===== config.mk =====
export PLATFORM = ihp-sg13g2
export DESIGN_NAME = inst_buffer
export DESIGN_NICKNAME = d
export VERILOG_FILES = /design/src/rtl/inst_buffer.sv
export SDC_FILE = /design/constraint.sdc
export NUM_CORES = 2
export LEC_CHECK = 0
export ABC_CLOCK_PERIOD_IN_PS = 1800
export BUFFER_PORTS_ARGS = -buffer_cell sg13g2_buf_2
export CORE_UTILIZATION = 50
export DETAILED_ROUTE_END_ITERATION = 16
export PLACE_DENSITY = 0.75
export SLEW_MARGIN = 20
export SYNTH_ARGS = -nofsm -noshare
export SYNTH_HDL_FRONTEND = slang
export SYNTH_SLANG_ARGS = --single-unit

===== constraint.sdc =====
create_clock -name clock -period 1.8 [get_ports clock]
set_clock_uncertainty 0.05 [all_clocks]
set_input_delay 0.09 -clock clock [delete_from_list [all_inputs] [get_ports clock]]
set_output_delay 0.09 -clock clock [all_outputs]
set_load 0.03 [all_outputs]

===== src/rtl/inst_buffer.sv =====
// Instruction buffer between fetch and dispatch: a circular FIFO of fetch packets
// that accepts up to `N packets and releases up to `N of the oldest packets each cycle.

`ifndef N
`define N 3
`endif
`ifndef NUM_SCALAR_BITS
`define NUM_SCALAR_BITS 2
`endif

package sys_defs_pkg;
  typedef struct packed {
    logic [31:0] inst;
    logic [31:0] pc;
  } FETCH_PACKET;
endpackage

module inst_buffer
  import sys_defs_pkg::*;
#(
  parameter int DEPTH = 16
) (
  input  logic                            clock,
  input  logic                            reset,
  input  FETCH_PACKET [`N-1:0]            inst_buffer_inputs,
  input  logic [`NUM_SCALAR_BITS-1:0]     instructions_valid,
  output logic [`NUM_SCALAR_BITS-1:0]     inst_buffer_spots,
  input  logic                            restore_valid,
  output FETCH_PACKET [`N-1:0]            dispatch_packets,
  output logic [`NUM_SCALAR_BITS-1:0]     dispatch_available,
  input  logic [`NUM_SCALAR_BITS-1:0]     num_dispatched
);

  localparam int PW = (DEPTH > 1) ? $clog2(DEPTH) : 1;
  localparam int CW = $clog2(DEPTH + 1);
  localparam int SW = `NUM_SCALAR_BITS;

  FETCH_PACKET     entries [DEPTH];
  logic [PW-1:0]   head;
  logic [PW-1:0]   tail;
  logic [CW-1:0]   count;

  logic [CW-1:0]   free_slots;
  logic [SW-1:0]   n_enq;
  logic [SW-1:0]   n_deq;
  logic [CW-1:0]   count_next;

  // Both advertised quantities come from registered state only, so fetch and
  // dispatch see stable values for the whole cycle.
  always_comb begin
    free_slots = CW'(DEPTH) - count;
    if (free_slots < CW'(`N)) inst_buffer_spots = SW'(free_slots);
    else                      inst_buffer_spots = SW'(`N);
    if (count < CW'(`N)) dispatch_available = SW'(count);
    else                 dispatch_available = SW'(`N);
  end

  // Requests beyond what was advertised are clamped so count never exceeds DEPTH.
  always_comb begin
    n_enq = (instructions_valid > inst_buffer_spots) ? inst_buffer_spots : instructions_valid;
    n_deq = (num_dispatched > dispatch_available) ? dispatch_available : num_dispatched;
    count_next = count + CW'(n_enq) - CW'(n_deq);
  end

  always_ff @(posedge clock) begin
    if (reset) begin
      head  <= '0;
      tail  <= '0;
      count <= '0;
    end else if (restore_valid) begin
      head  <= '0;
      tail  <= '0;
      count <= '0;
    end else begin
      head  <= head + PW'(n_deq);
      tail  <= tail + PW'(n_enq);
      count <= count_next;
    end
  end

  // Storage is not reset; validity is tracked entirely by head/count.
  always_ff @(posedge clock) begin
    if (!reset && !restore_valid) begin
      for (int i = 0; i < `N; i++) begin
        if (i < int'(n_enq)) entries[tail + PW'(i)] <= inst_buffer_inputs[i];
      end
    end
  end

  always_comb begin
    dispatch_packets = '0;
    for (int i = 0; i < `N; i++) begin
      if (i < int'(dispatch_available)) dispatch_packets[i] = entries[head + PW'(i)];
    end
  end

  // Handshake: fetch may send at most inst_buffer_spots packets and dispatch may
  // take at most dispatch_available packets; a flush or reset cycle voids both.
  a_enq_within_spots: assert property (@(posedge clock) disable iff (reset || restore_valid)
    instructions_valid <= inst_buffer_spots);
  a_deq_within_available: assert property (@(posedge clock) disable iff (reset || restore_valid)
    num_dispatched <= dispatch_available);

endmodule


==> results.yml <==
worst_setup_path:
  path_class: "flip-flop to output pin"
  crit_top_cell: "buf_16"
  crit_path_end_kind: "output pin"
  path_cells: "buf_16 > buf_16 > buf_16 > buf_16 > buf_16 > buf_16 > buf_16 > buf_16 > mux4_1 > mux4_1 > and2_1 > buf_8"
  slowest_delay_ns: 0.29
  critical_path.max_fanout: 8
  critPathLaunchType: "flip-flop"
  crit_arrival_ns: 2.16
  required_ns: 1.66
  slowest_stage: "mux4_1"
detailed_routing:
  drc_errors: 0
  detail-route-antenna-nets: 0
  drtPass1Iterations: 5
  totalWireLength_um: 541200
  dr_total_vias: 90874
  wl_per_cell_um: 43.75
  drtIter0Drc: 10096
  drt-metal2-wl_um: 232000
  wl_metal3_um: 225000
  routed-wl-metal4_um: 80720
  viasPerCell: 7.346
clocking:
  cts_tree: "done"
  cts.sinks: 1037
  clockRootBuffer: "buf_16"
  htree_num_levels: 5
  clock_tree.buffer_depth: 4
  clock_latency_ns: 0.44
  path_clk_slew_ns: 0.03
  cts_buffers: 179
timing:
  rsz0062_at_grt: "yes"
  max_clock_freq_mhz: 435.4
  period_share_pct: 127.6
  drv_fanout: 1
  setup_viol: 1210
  period_needed_ns: 2.297
  worstMarginPinSlew_ns: 0.5084
  drv_slew: 0
  hold_violations: 0
  fin_ws_ns: -0.4969
  relSlewSlack_pct: 79.72
finish:
  area_growth_pct: 30.96
  utilization_pct: 65.97
  nets: 12568
  final_layout_size_suffix_gt1_share_pct: 20.15
  final_cells: 12371
pwr:
  internal_power_mw: 70.95
  leakage_nw: 8937
  p_per_area_nw_per_um2: 480.0
  power_frac_clock_pct: 22.9
  ir_drop_v: 0.02812
  p_sw_share_pct: 28.86
  p_comb_share_pct: 38.3
  seq_power_share_pct: 38.8
  p_sw_mw: 28.79
die:
  initial_core_util_pct: 50.37
  row_count: 148
  die-area_um2: 358000
  die_w_um: 598.3
  coreArea_um2: 315000
  io-pin-count: 395
  tap_cells: 0
  die_h_um: 598.3
global_route:
  grt_overflow: 0
  grt_pass1_vias: 82686
  grt_start_max_net_pins: 17
  grt_pass1_wl_um: 734500
  antenna_found_initial: 0
  grt_usage_pct: 18.05
status:
  status: "complete, but fails checks"
  violations: "fanout limit, setup timing"
synth:
  yosys.cell_types.count: 41
  synth_area_leader_cell: "dfrbpq_1"
  synth_top_area_share_pct: 32.02
  avgSynthCellArea_um2: 16.95
  synth_area_leaders: "dfrbpq_1, mux2_1, o21ai_1, mux4_1, nand2_1"
  yosys_warnings: 1
  ys_ff_latch: 1037
  synth_flop_cell: "dfrbpq_1"
  syn_area_um2: 158700
  syn_inst: 9363
  yosysSeqAreaShare_pct: 32.02
place:
  dp.cells: 11681
  port_buffers: 394
  gp_congestion: 0.5723
  post-dp-hpwl_um: 395900
worst_hold_path:
  hold_class: "input port to flip-flop"
run:
  maxCapViolCount: 0
[critical path, delay by kind of cell (launching register included)]
kind                   cells  cell delay, ns
flip-flops                 1            0.23
multiplexers               2            0.56
buffers and inverters      9            0.76
AND/OR/NAND/NOR            1            0.14
[power groups by stage]
stage          combinational, mW  sequential (mW)  clock [mW]
6_report                    38.2             38.7        22.9
5_1_grt                     39.7             38.8        23.4
4_1_cts                     35.4             38.3        22.5
3_5_place_dp                29.4             38.5           0
3_3_place_gp                28.8             38.3           0
2_1_floorplan               19.4             37.5           0
[path summary, 6_finish.rpt]
check	slack, ns	startpoint	cells after the start	endpoint
worst max-delay path	-0.50	head[0]	12	dispatch_packets[115]
worst min-delay path	0.13	inst_buffer_inputs[103]	5	entries[11][39]
worst max register to register	-0.32	count[1]	14	entries[10][53]
worst min register to register	0.25	entries[1][8]	2	entries[1][8]
[area by class of cell]
type	instances	area [um^2]
Timing Repair Buffer	3089	50130
Tie cell	1037	7526
Multi-Input combinational cell	7010	90970
Antenna cell	1	5.443
Sequential cell	1037	50820
Inverter	15	110.7
Clock buffer	182	8234
Fill cell	13634	107200
[cell families (layout without fill, tap and decap cells)]
group / Yosys count / after routing / share of synthesized area [%]
XOR/XNOR: 15 / 15 / 0.1372
other: 1 / 1038 / 0.004574
AO/OA/AOI/OAI: 2296 / 2296 / 13.56
multiplexers: 2028 / 2028 / 28.83
flip-flops: 1037 / 1037 / 32.02
AND/OR/NAND/NOR: 2671 / 2671 / 13.78
buffers and inverters: 1315 / 3286 / 11.67
[cell usage after synthesis (57+ instances only)]
cell / count
a21oi_1: 180
a221oi_1: 67
a22oi_1: 153
and2_1: 99
buf_1: 496
buf_16: 66
buf_2: 247
buf_4: 218
buf_8: 273
dfrbpq_1: 1037
mux2_1: 1580
mux4_1: 448
nand2_1: 1161
nand2b_1: 744
nor2_1: 288
nor3_1: 57
o21ai_1: 1882
or2_1: 169
[per-layer routing]
metal	up-vias	global-route usage (%)	share of wire [%]
Metal5	-	0.1929	0.65
Metal3	8425	27.60	42
Metal1	39345	-	-
Metal2	42737	41.47	43
Metal4	367	4.552	15
[repair_timing]
action                                  4_1_cts  5_1_grt
gates resized for setup                    1191      282
pin swaps                                   229      160
setup buffers                               233      135
endpoints found under the setup margin     1151     1219
endpoints found under the hold margin       673        0
hold buffers                                191        0
[through the flow]
| step | worst slack [ns] | setup TNS (ns) | power (mW) | hold slack [ns] | cell area, um^2 |
|---|---|---|---|---|---|
| 2_1_floorplan | 0.01063 | 0 | 56.84 | 0.2198 | 166200 |
| 3_3_place_gp | -0.3199 | -157.45 | 67.09 | 0.2313 | 182200 |
| 3_5_place_dp | -0.4374 | -176.85 | 67.92 | 0.2370 | 182200 |
| 4_1_cts | -0.4442 | -66.14 | 96.24 | 0.01078 | 205200 |
| 5_1_grt | -0.6618 | -248.94 | 101.9 | 0.02428 | 207800 |
| 6_report | -0.4969 | -161.89 | 99.74 | 0.1315 | 207800 |
[cell usage in the layout (no fill, tap or decap), drive strengths merged, types with 101 or more instances in the layout]
cell	netlist	final
o21ai	1882	1882
dlygate4sd3	0	191
dfrbpq	1037	1037
nor2	297	297
a21oi	181	181
and2	101	101
mux4	448	448
a22oi	153	153
or2	169	169
mux2	1580	1580
buf	1300	3080
tiehi	1	1037
nand2b	744	744
nand2	1172	1172
[state kept, by name (all words and copies together) (netlist names)]
name	count
tail	4
head	4
count	5
entries	1024
Note: power is estimated with default switching activity, not from simulation.
